File: src/rtl/seq_game_pkg.sv
// Shared types and helpers for the sequence-memory game engine.
package seq_game_pkg;

    typedef enum logic [2:0] {
        IDLE,
        FILL,
        SHOW_ON,
        SHOW_OFF,
        WAIT,
        WIN,
        LOSE
    } game_state_t;

    localparam logic [15:0] LFSR_TAPS = 16'hB400;

    // Two-digit BCD increment that sticks at 99 once the display is full.
    function automatic logic [7:0] bcd_inc_sat(input logic [7:0] v);
        logic [7:0] r;
        if (v == 8'h99)
            r = v;
        else if (v[3:0] == 4'd9)
            r = {v[7:4] + 4'd1, 4'd0};
        else
            r = {v[7:4], v[3:0] + 4'd1};
        return r;
    endfunction

endpackage

File: src/rtl/game_lfsr.sv
// 16-bit right-shifting Galois LFSR; exposes only the low bits the game consumes.
module game_lfsr
    import seq_game_pkg::*;
#(
    parameter int p_out = 2
) (
    input  logic             clk,
    input  logic             load,
    input  logic [15:0]      seed,
    input  logic             en,
    output logic [p_out-1:0] rnd
);

    logic [15:0] lfsr_q;

    always_ff @(posedge clk) begin
        if (load)
            lfsr_q <= seed;
        else if (en)
            lfsr_q <= lfsr_q[0] ? ((lfsr_q >> 1) ^ LFSR_TAPS) : (lfsr_q >> 1);
    end

    assign rnd = lfsr_q[p_out-1:0];

endmodule

File: src/rtl/seq_game_engine.sv
// Sequence-memory game: fills a random key sequence, plays it back round by round
// and checks the player's presses against it under a per-press time limit.
module seq_game_engine
    import seq_game_pkg::*;
#(
    parameter int          p_key   = 4,
    parameter int          p_depth = 16,
    parameter int          p_tick  = 50_000_000,
    parameter int          p_time  = 5,
    parameter logic [15:0] p_seed  = 16'hACE1
) (
    input  logic                         CLOCK_50,
    input  logic                         R,
    input  logic                         start,
    input  logic [1:0]                   speed,
    input  logic [p_key-1:0]             KEY,
    output logic [p_key-1:0]             leds,
    output logic [$clog2(p_depth+1)-1:0] ROUND,
    output logic [7:0]                   POINTS,
    output logic [3:0]                   TIME,
    output logic                         end_FPGA,
    output logic                         end_User,
    output logic                         match,
    output logic                         end_time,
    output logic                         win,
    output logic                         busy
);

    localparam int KW = $clog2(p_key);
    localparam int AW = $clog2(p_depth);
    localparam int IW = $clog2(p_depth + 1);
    localparam int CW = $clog2(p_tick + 1);

    localparam logic [IW-1:0]    IDX_ONE  = IW'(1);
    localparam logic [IW-1:0]    DEPTH_R  = IW'(p_depth);
    localparam logic [AW-1:0]    FILL_END = AW'(p_depth - 1);
    localparam logic [CW-1:0]    TICK_END = CW'(p_tick - 1);
    localparam logic [3:0]       TIME_MAX = 4'(p_time);
    localparam logic [p_key-1:0] KEY_ONE  = p_key'(1);

    game_state_t state, state_n;

    logic [AW-1:0]    fill_idx, fill_n;
    logic [AW-1:0]    idx, idx_n;
    logic [CW-1:0]    cnt, cnt_n;
    logic [CW-1:0]    tick_cnt, tick_n;
    logic [IW-1:0]    round_n;
    logic [7:0]       points_n;
    logic [3:0]       time_n;
    logic             end_fpga_n, end_user_n, match_n, end_time_n, win_n;
    logic [p_key-1:0] key_prev, fall, expect_onehot;
    logic [KW-1:0]    seq_mem [0:p_depth-1];
    logic [KW-1:0]    cur_key, rnd;
    logic [CW-1:0]    on_len, off_len;
    logic             lfsr_en, seq_we;

    game_lfsr #(.p_out(KW)) u_lfsr (
        .clk  (CLOCK_50),
        .load (R),
        .seed (p_seed),
        .en   (lfsr_en),
        .rnd  (rnd)
    );

    assign on_len        = CW'(p_tick) >> speed;
    assign off_len       = CW'(p_tick) >> ({1'b0, speed} + 3'd2);
    assign cur_key       = seq_mem[idx];
    assign expect_onehot = KEY_ONE << cur_key;
    assign fall          = key_prev & ~KEY;
    assign leds          = (state == SHOW_ON) ? expect_onehot : '0;
    assign busy          = !(state == IDLE || state == WIN || state == LOSE);

    always_ff @(posedge CLOCK_50) begin
        if (seq_we)
            seq_mem[fill_idx] <= rnd;
    end

    always_ff @(posedge CLOCK_50) begin
        if (R) begin
            state    <= IDLE;
            fill_idx <= '0;
            idx      <= '0;
            cnt      <= '0;
            tick_cnt <= '0;
            ROUND    <= '0;
            POINTS   <= 8'h00;
            TIME     <= 4'd0;
            end_FPGA <= 1'b0;
            end_User <= 1'b0;
            match    <= 1'b0;
            end_time <= 1'b0;
            win      <= 1'b0;
            key_prev <= '1;
        end else begin
            state    <= state_n;
            fill_idx <= fill_n;
            idx      <= idx_n;
            cnt      <= cnt_n;
            tick_cnt <= tick_n;
            ROUND    <= round_n;
            POINTS   <= points_n;
            TIME     <= time_n;
            end_FPGA <= end_fpga_n;
            end_User <= end_user_n;
            match    <= match_n;
            end_time <= end_time_n;
            win      <= win_n;
            key_prev <= KEY;
        end
    end

    // Press handling outranks the timeout, which outranks the 1 s tick.
    always_comb begin
        state_n    = state;
        fill_n     = fill_idx;
        idx_n      = idx;
        cnt_n      = cnt;
        tick_n     = tick_cnt;
        round_n    = ROUND;
        points_n   = POINTS;
        time_n     = TIME;
        end_fpga_n = 1'b0;
        end_user_n = 1'b0;
        match_n    = 1'b0;
        end_time_n = end_time;
        win_n      = win;
        lfsr_en    = 1'b0;
        seq_we     = 1'b0;

        case (state)
            IDLE, WIN, LOSE: begin
                lfsr_en = (state == IDLE);
                if (start) begin
                    state_n    = FILL;
                    fill_n     = '0;
                    points_n   = 8'h00;
                    time_n     = 4'd0;
                    round_n    = IDX_ONE;
                    end_time_n = 1'b0;
                    win_n      = 1'b0;
                end
            end
            FILL: begin
                lfsr_en = 1'b1;
                seq_we  = 1'b1;
                if (fill_idx == FILL_END) begin
                    state_n = SHOW_ON;
                    idx_n   = '0;
                    cnt_n   = '0;
                end else begin
                    fill_n = fill_idx + AW'(1);
                end
            end
            SHOW_ON: begin
                if (cnt == on_len - CW'(1)) begin
                    state_n = SHOW_OFF;
                    cnt_n   = '0;
                end else begin
                    cnt_n = cnt + CW'(1);
                end
            end
            SHOW_OFF: begin
                if (cnt == off_len - CW'(1)) begin
                    cnt_n = '0;
                    if ((IW'(idx) + IDX_ONE) < ROUND) begin
                        idx_n   = idx + AW'(1);
                        state_n = SHOW_ON;
                    end else begin
                        end_fpga_n = 1'b1;
                        idx_n      = '0;
                        time_n     = 4'd0;
                        tick_n     = '0;
                        state_n    = WAIT;
                    end
                end else begin
                    cnt_n = cnt + CW'(1);
                end
            end
            WAIT: begin
                if (fall != '0) begin
                    if (fall == expect_onehot) begin
                        match_n  = 1'b1;
                        points_n = bcd_inc_sat(POINTS);
                        time_n   = 4'd0;
                        tick_n   = '0;
                        if ((IW'(idx) + IDX_ONE) == ROUND) begin
                            if (ROUND == DEPTH_R) begin
                                win_n   = 1'b1;
                                state_n = WIN;
                            end else begin
                                end_user_n = 1'b1;
                                round_n    = ROUND + IDX_ONE;
                                idx_n      = '0;
                                cnt_n      = '0;
                                state_n    = SHOW_ON;
                            end
                        end else begin
                            idx_n = idx + AW'(1);
                        end
                    end else begin
                        state_n = LOSE;
                    end
                end else if (TIME == TIME_MAX) begin
                    end_time_n = 1'b1;
                    state_n    = LOSE;
                end else if (tick_cnt == TICK_END) begin
                    tick_n = '0;
                    time_n = TIME + 4'd1;
                end else begin
                    tick_n = tick_cnt + CW'(1);
                end
            end
            default: state_n = IDLE;
        endcase
    end

endmodule

File: config.mk
export PLATFORM = asap7
export DESIGN_NAME = seq_game_engine
export DESIGN_NICKNAME = d
export VERILOG_FILES = /design/src/rtl/seq_game_pkg.sv /design/src/rtl/game_lfsr.sv /design/src/rtl/seq_game_engine.sv
export SDC_FILE = /design/constraint.sdc
export NUM_CORES = 1
export LEC_CHECK = 0
export BUFFER_PORTS_ARGS = -buffer_cell BUFx4_ASAP7_75t_R
export CAP_MARGIN = 20
export CELL_PAD_IN_SITES_DETAIL_PLACEMENT = 0
export CELL_PAD_IN_SITES_GLOBAL_PLACEMENT = 2
export CORE_ASPECT_RATIO = 0.5
export CORE_MARGIN = 3
export CORE_UTILIZATION = 41
export CORNER = TC
export CTS_CLUSTER_DIAMETER = 25
export DETAILED_ROUTE_END_ITERATION = 8
export PLACE_DENSITY_LB_ADDON = 0.1
export REMOVE_ABC_BUFFERS = 1
export SETUP_SLACK_MARGIN = 30.0
export SYNTH_ARGS = -nofsm -noshare
export SYNTH_HDL_FRONTEND = slang
export SYNTH_SLANG_ARGS = --single-unit
File: constraint.sdc
# times in ps, capacitances in fF
create_clock -name CLOCK_50 -period 580 [get_ports CLOCK_50]
set_input_delay 174 -clock CLOCK_50 [delete_from_list [all_inputs] [get_ports CLOCK_50]]
set_output_delay 174 -clock CLOCK_50 [all_outputs]
set_load 3 [all_outputs]
======== Word level (Yosys, flattened, before mapping) ========
Memory sizes are Yosys's and may differ from the RTL's. A register that Yosys moved wholly into a read port is not among the register bits.
Index checks and enable logic that the tools add are counted.
storage, ports and cells
  bits in writable memories ............... 32
  logic and storage cells ................. 181
  bits of input ports ..................... 9
  flip-flop bits (word level) ............. 105
  memories ................................ 1
  output and inout bits ................... 27
operators by class
  magnitude comparators ................... 1
  mux-type cells .......................... 76
  reduce and logical (&&, ||, !) cells .... 26
  equality and inequality tests ........... 37
  shifts and indexed selects .............. 3
  add/sub/neg operators ................... 12
  bitwise operators ....................... 9
memory list
  memory   depth  bits a word  rd ports  clocked after memory_dff  write ports  RTL line               text
  seq_mem  16     2            1         1                         1            seq_game_engine.sv:52  logic [KW-1:0] seq_mem [0:p_depth-1];
operator list
  operator               count
  $mux 26                13
  $pmux 26 s4            1
  $mux 4                 18
  $add 26x1->26 const B  2
  $eq 26x26->1           2
  $pmux 26 s2            1
  $sub 26x1->26 const B  2
  $mux 8                 5
  $reduce_and 6->1       6
  $mux 3                 10
  $ne 2x2->1 const B     14
  $eq 26x26->1 const B   1
  $shr 26x2->26 const A  1
  $shr 26x3->26 const A  1
  $mux 5                 5
  $pmux 4 s3             2
  $add 4x1->4 const B    5
  $mux 16                1
  $pmux 8 s2             1
  $ne 3x3->1 const B     5
  $pmux 3 s5             1
  $mux 1                 13
  $pmux 5 s2             1
  $reduce_and 5->1       2
  33 further kinds       51

======== Longest topological paths before layout ========
  depth after elaboration ................. 8
  depth in mapped cells ................... 12
  depth with buffers taken out ............ 9

======== By module ========
A second synthesis with hierarchy kept.
second synthesis, totals
  cells, all modules ...................... 1081
  area total of the unflattened synthesis .. 129.441 µm²
modules (own cells, without submodules)
  module           cells each  instances  sequential area each (µm²)  area an instance (µm²)
  seq_game_engine  991         1          36.450                      117.748
  game_lfsr        90          1          4.666                       11.693

======== Worst setup path before layout ========
Ideal clock, no wire load.
  path kind ............................... input-to-reg
  from .................................... in speed[1]
  to ...................................... reg tick_cnt[24]
  arrival ................................. 507.2 ps
  setup slack ............................. 51.5 ps
  stages .................................. 11
  library setup time ...................... 21.3 ps
  required time ........................... 558.7 ps
  buffers on the path ..................... 3
  cell sequence ........................... BUFx2 -> BUFx2 -> XOR2x2 -> AOI22x1 -> OR5x1 -> OR3x1 -> OA21x2 -> OR2x2 -> BUFx2 -> OR5x1 -> OAI21x1
on the way
  cells in the longest elaborated chain, start to end .. 6
ends and longest elaborated chain
  item                               RTL line                text
  from (decl)                        seq_game_engine.sv:15   input logic [1:0] speed,
  $add 2x2->3                        seq_game_engine.sv:66   assign off_len = CW'(p_tick) >> ({1'b0, speed} + 3'd2);
  $shr 26x3->26                      seq_game_engine.sv:66
  $sub 26x1->26                      seq_game_engine.sv:163  if (cnt == off_len - CW'(1)) begin
  $eq 26x26->1                       seq_game_engine.sv:163
  $ne 2x2->1 (no source line)        n/a
  $reduce_and 5->1 (no source line)  n/a
  to (signal assigned)               seq_game_engine.sv:99   tick_cnt <= tick_n;
  to (decl)                          seq_game_engine.sv:46   logic [CW-1:0] tick_cnt, tick_n;
No other way between the ends.
A chain may end at the register's enable or synchronous reset.

==> results by group <==
Status
  – Status: complete, no violations

CTS
  – Root Driver: BUFx8
  – Clock buffer depth: 2
  – Sink Count: 141
  – Clk Latency, worst-skew pair: 81 ps
  – H-tree depth: 4
  – Num CTS Buffers: 17
  – CTS tree: built
  – Clock-pin slew on the worst setup and hold paths: 14 ps

Worst setup path
  – Critical path type: flip-flop to output port
  – Most used cell, CP: BUFx6f
  – Top fanout value on the critical path: 8
  – Crit path arrival time: 379 ps
  – CP max-delay cell: DFFHQNx1
  – Crit path buf inv count: 2
  – Startpoint Class: flip-flop
  – WP data required: 406 ps
  – Nature of the critical path endpoint: output port
  – CP peak stage delay: 66 ps
  – CP Cell Sequence: BUFx6f, AND2x4, AO21x1, AO22x1, AO221x1, OA21x2, OA211x2, BUFx6f
  – FF-to-FF setup slack: 84 ps
  – CP delay by family, top: compound AO/OA/AOI/OAI gates

Logic synthesis
  – Async set-reset flop share out of synthesis: 0%
  – FF+latch count, synth: 141
  – Post-synth top cells: 141 x DFFHQNx1, 120 x INVx1, 74 x OR3x1
  – Sequential share of the synthesized area: 31.4%
  – Most common cell in the synthesized netlist: DFFHQNx1
  – Yosys cell types: 39
  – Syn Area/Cell: 0.120 µm²
  – Cells after Synth: 1092
  – Share of the synthesized area in the top cell type: 31.4%
  – Synth area leaders: DFFHQNx1 31%, OA21x2 5.7%, OR3x1 5.0%
  – Yosys top cell by area: DFFHQNx1
  – Mapped Area: 131 µm²
  – Dominant synthesized flop cell: DFFHQNx1
  – Yosys warning total: 1

Run
  – Max cap viols: 0

Drt
  – DR vias/cell: 8.35
  – Via Count: 10.2k
  – Routed wl M3: 1500 µm
  – DRT iter0 DRCs: 369
  – M4 WL: 227 µm
  – # DRC: 0
  – Final WL: 3160 µm
  – Drt pass-1 iters: 5
  – WL/cell: 2.57 µm
  – M2 wire length: 1370 µm
  – Routed Antenna Nets: 0

Finish
  – Nets: 1110
  – Diode count: 0
  – Fraction of layout instances using a drive strength above 1: 29.7%
  – Syn-to-layout area delta: 9.31%
  – FILL cells: 1592

Timing
  – Setup Skew: 6.74 ps
  – Worst Slack Setup Final: 27.2 ps
  – Fmax: 1810 MHz
  – Final worst-path cycle share: 95.3%
  – Worst-margin pin slew: 145 ps
  – Tmin final: 553 ps
  – Max Slew Vio Count: 0
  – Max_slew headroom: 54.6%
  – Final setup viols: 0
  – Final setup TNS: 0 ps
  – RSZ-0062 raised after global routing: true
  – Final Hold Vio Count: 0

Global routing
  – Global routing's busiest layer: M2
  – Global-route M2 utilization: 15.4%
  – M3 Usage GRT: 12.3%
  – GR Overflow Total: 0
  – Global-route wire length before repair: 4810 µm
  – Largest net degree at the start of global routing: 71
  – GRT Total Usage: 6.36%
  – Global-route M4 utilization: 1.82%
  – Vias in the first global route: 9011

Placed design
  – Dpl ws: 14.6 ps
  – Routability Congestion: 0.571
  – DPL Wire Length: 2200 µm
  – IO buf count: 35

Die
  – I/O Pins: 36
  – Die ar.: 582 µm²
  – FP Rows: 45
  – Starting Density: 42.7%
  – Overall die width: 31.3 µm
  – Core box area: 306 µm²
  – Chip height: 18.6 µm

Pwr
  – LEAKAGE: 136 nW
  – PwrDens: 8390 nW/µm²
  – Worst vdd ir: 2.99 mV
  – Total chip power: 1.20 mW

Hold path
  – Worst Hold Class: flip-flop to flip-flop
[area by class of cell]
cell class | count | area (µm²) | area share (%)
clock buffers | 26 | 7.28 | 5.09
clock inverters | 5 | 0.437 | 0.306
well taps | 113 | 3.30 | 2.31
repair buffers | 63 | 6.40 | 4.48
flip-flops and latches | 141 | 41.1 | 28.8
multi-input cells | 758 | 79.1 | 55.4
inverters | 120 | 5.28 | 3.69
[repair_timing]
| action | 4_1_cts | 5_1_grt |
|---|---|---|
| hold buffers | 0 | 0 |
| gates cloned | 1 | 0 |
| setup buffers | 4 | 1 |
| resized for setup | 11 | 1 |
| endpoints found under the hold margin | 0 | 0 |
| setup endpoints to repair | 2 | 3 |
| pin swaps | 4 | 0 |
[per-layer routing]
layer | share of wire [%] | up-vias
M5 | 1.8 | 0
M1 | - | 3963
M7 | 0 | -
M6 | 0 | 0
M4 | 7.2 | 62
M2 | 43 | 5688
M3 | 48 | 523
[worst paths after layout]
check | startpoint | end | cells past startpoint
setup reg to reg | cnt[2] | cnt[19] | 9
setup / recovery | flip-flop | leds[2] | 8
hold reg to reg | tick_cnt[15] | tick_cnt[15] | 1
hold / removal | tick_cnt[15] | tick_cnt[15] | 1
[sequential cells by signal, indices dropped and copies added, names as in the netlist, named ones only]
name,count
end_time,1
match,1
fill_idx,4
u_lfsr.lfsr_q,16
state,3
TIME,4
idx,4
win,1
ROUND,5
cnt,26
end_User,1
seq_mem,32
POINTS,8
key_prev,4
tick_cnt,26
end_FPGA,1
[worst register-to-register path, stage delays in order (launching register included)]
cell      delay (ps)
DFFHQNx1          75
OR4x1             64
OR4x1             55
OR4x2             64
OR4x1             60
OR2x2             40
OR4x1             40
OA33x2            40
NAND2x1           13
AND3x2            30
[logic make-up after synthesis]
group / count (synthesis) / share of synthesized area (%)
fa+ha+maj: 2 / 0.201
buf+inv: 193 / 8.12
flops: 141 / 31.4
simple gates: 454 / 32.4
xor+xnor: 12 / 1.47
compound gates: 290 / 26.3
[power breakdown]
group / switching [mW] / leakage, nW / internal (mW)
combinational: 0.239 / 93.8 / 0.179
clock: 0.139 / 11.8 / 0.267
sequential: 0.0332 / 30.9 / 0.343
total: 0.410 / 136 / 0.789
[through the flow]
| step | cells | util, % | hold WS, ps | area, µm² |
|---|---|---|---|---|
| after CTS | 1225 | 46.6 | 59.1 | 143 |
| after detailed placement | 1189 | 43.9 | 58.6 | 134 |
| after global placement | 1189 | 43.9 | 57.8 | 134 |
| final | 1226 | 46.6 | 59.3 | 143 |
| after global routing | 1226 | 46.6 | 60.0 | 143 |
| after floorplan | 1019 | - | 54.6 | 125 |
[layout by cell type (no fill, tap or decap), drive strengths merged, types with 3 or more instances in the layout]
cell type,count
BUF,89
INV,125
AO33,5
AOI22,4
OA22,3
OAI22,4
AND3,46
NOR2,61
AOI211,10
XOR2,5
AO21,56
NAND2,69
AND2,55
AOI221,7
AO221,20
AND4,17
OAI21,9
OR3,74
OA211,28
AOI21,24
OR2,41
OA31,6
NOR3,8
AO32,29
XNOR2,7
AND5,16
OR4,45
OA21,73
OR5,20
AO22,8
DFFHQN,141
No activity file was read; power rests on OpenSTA's default activity.
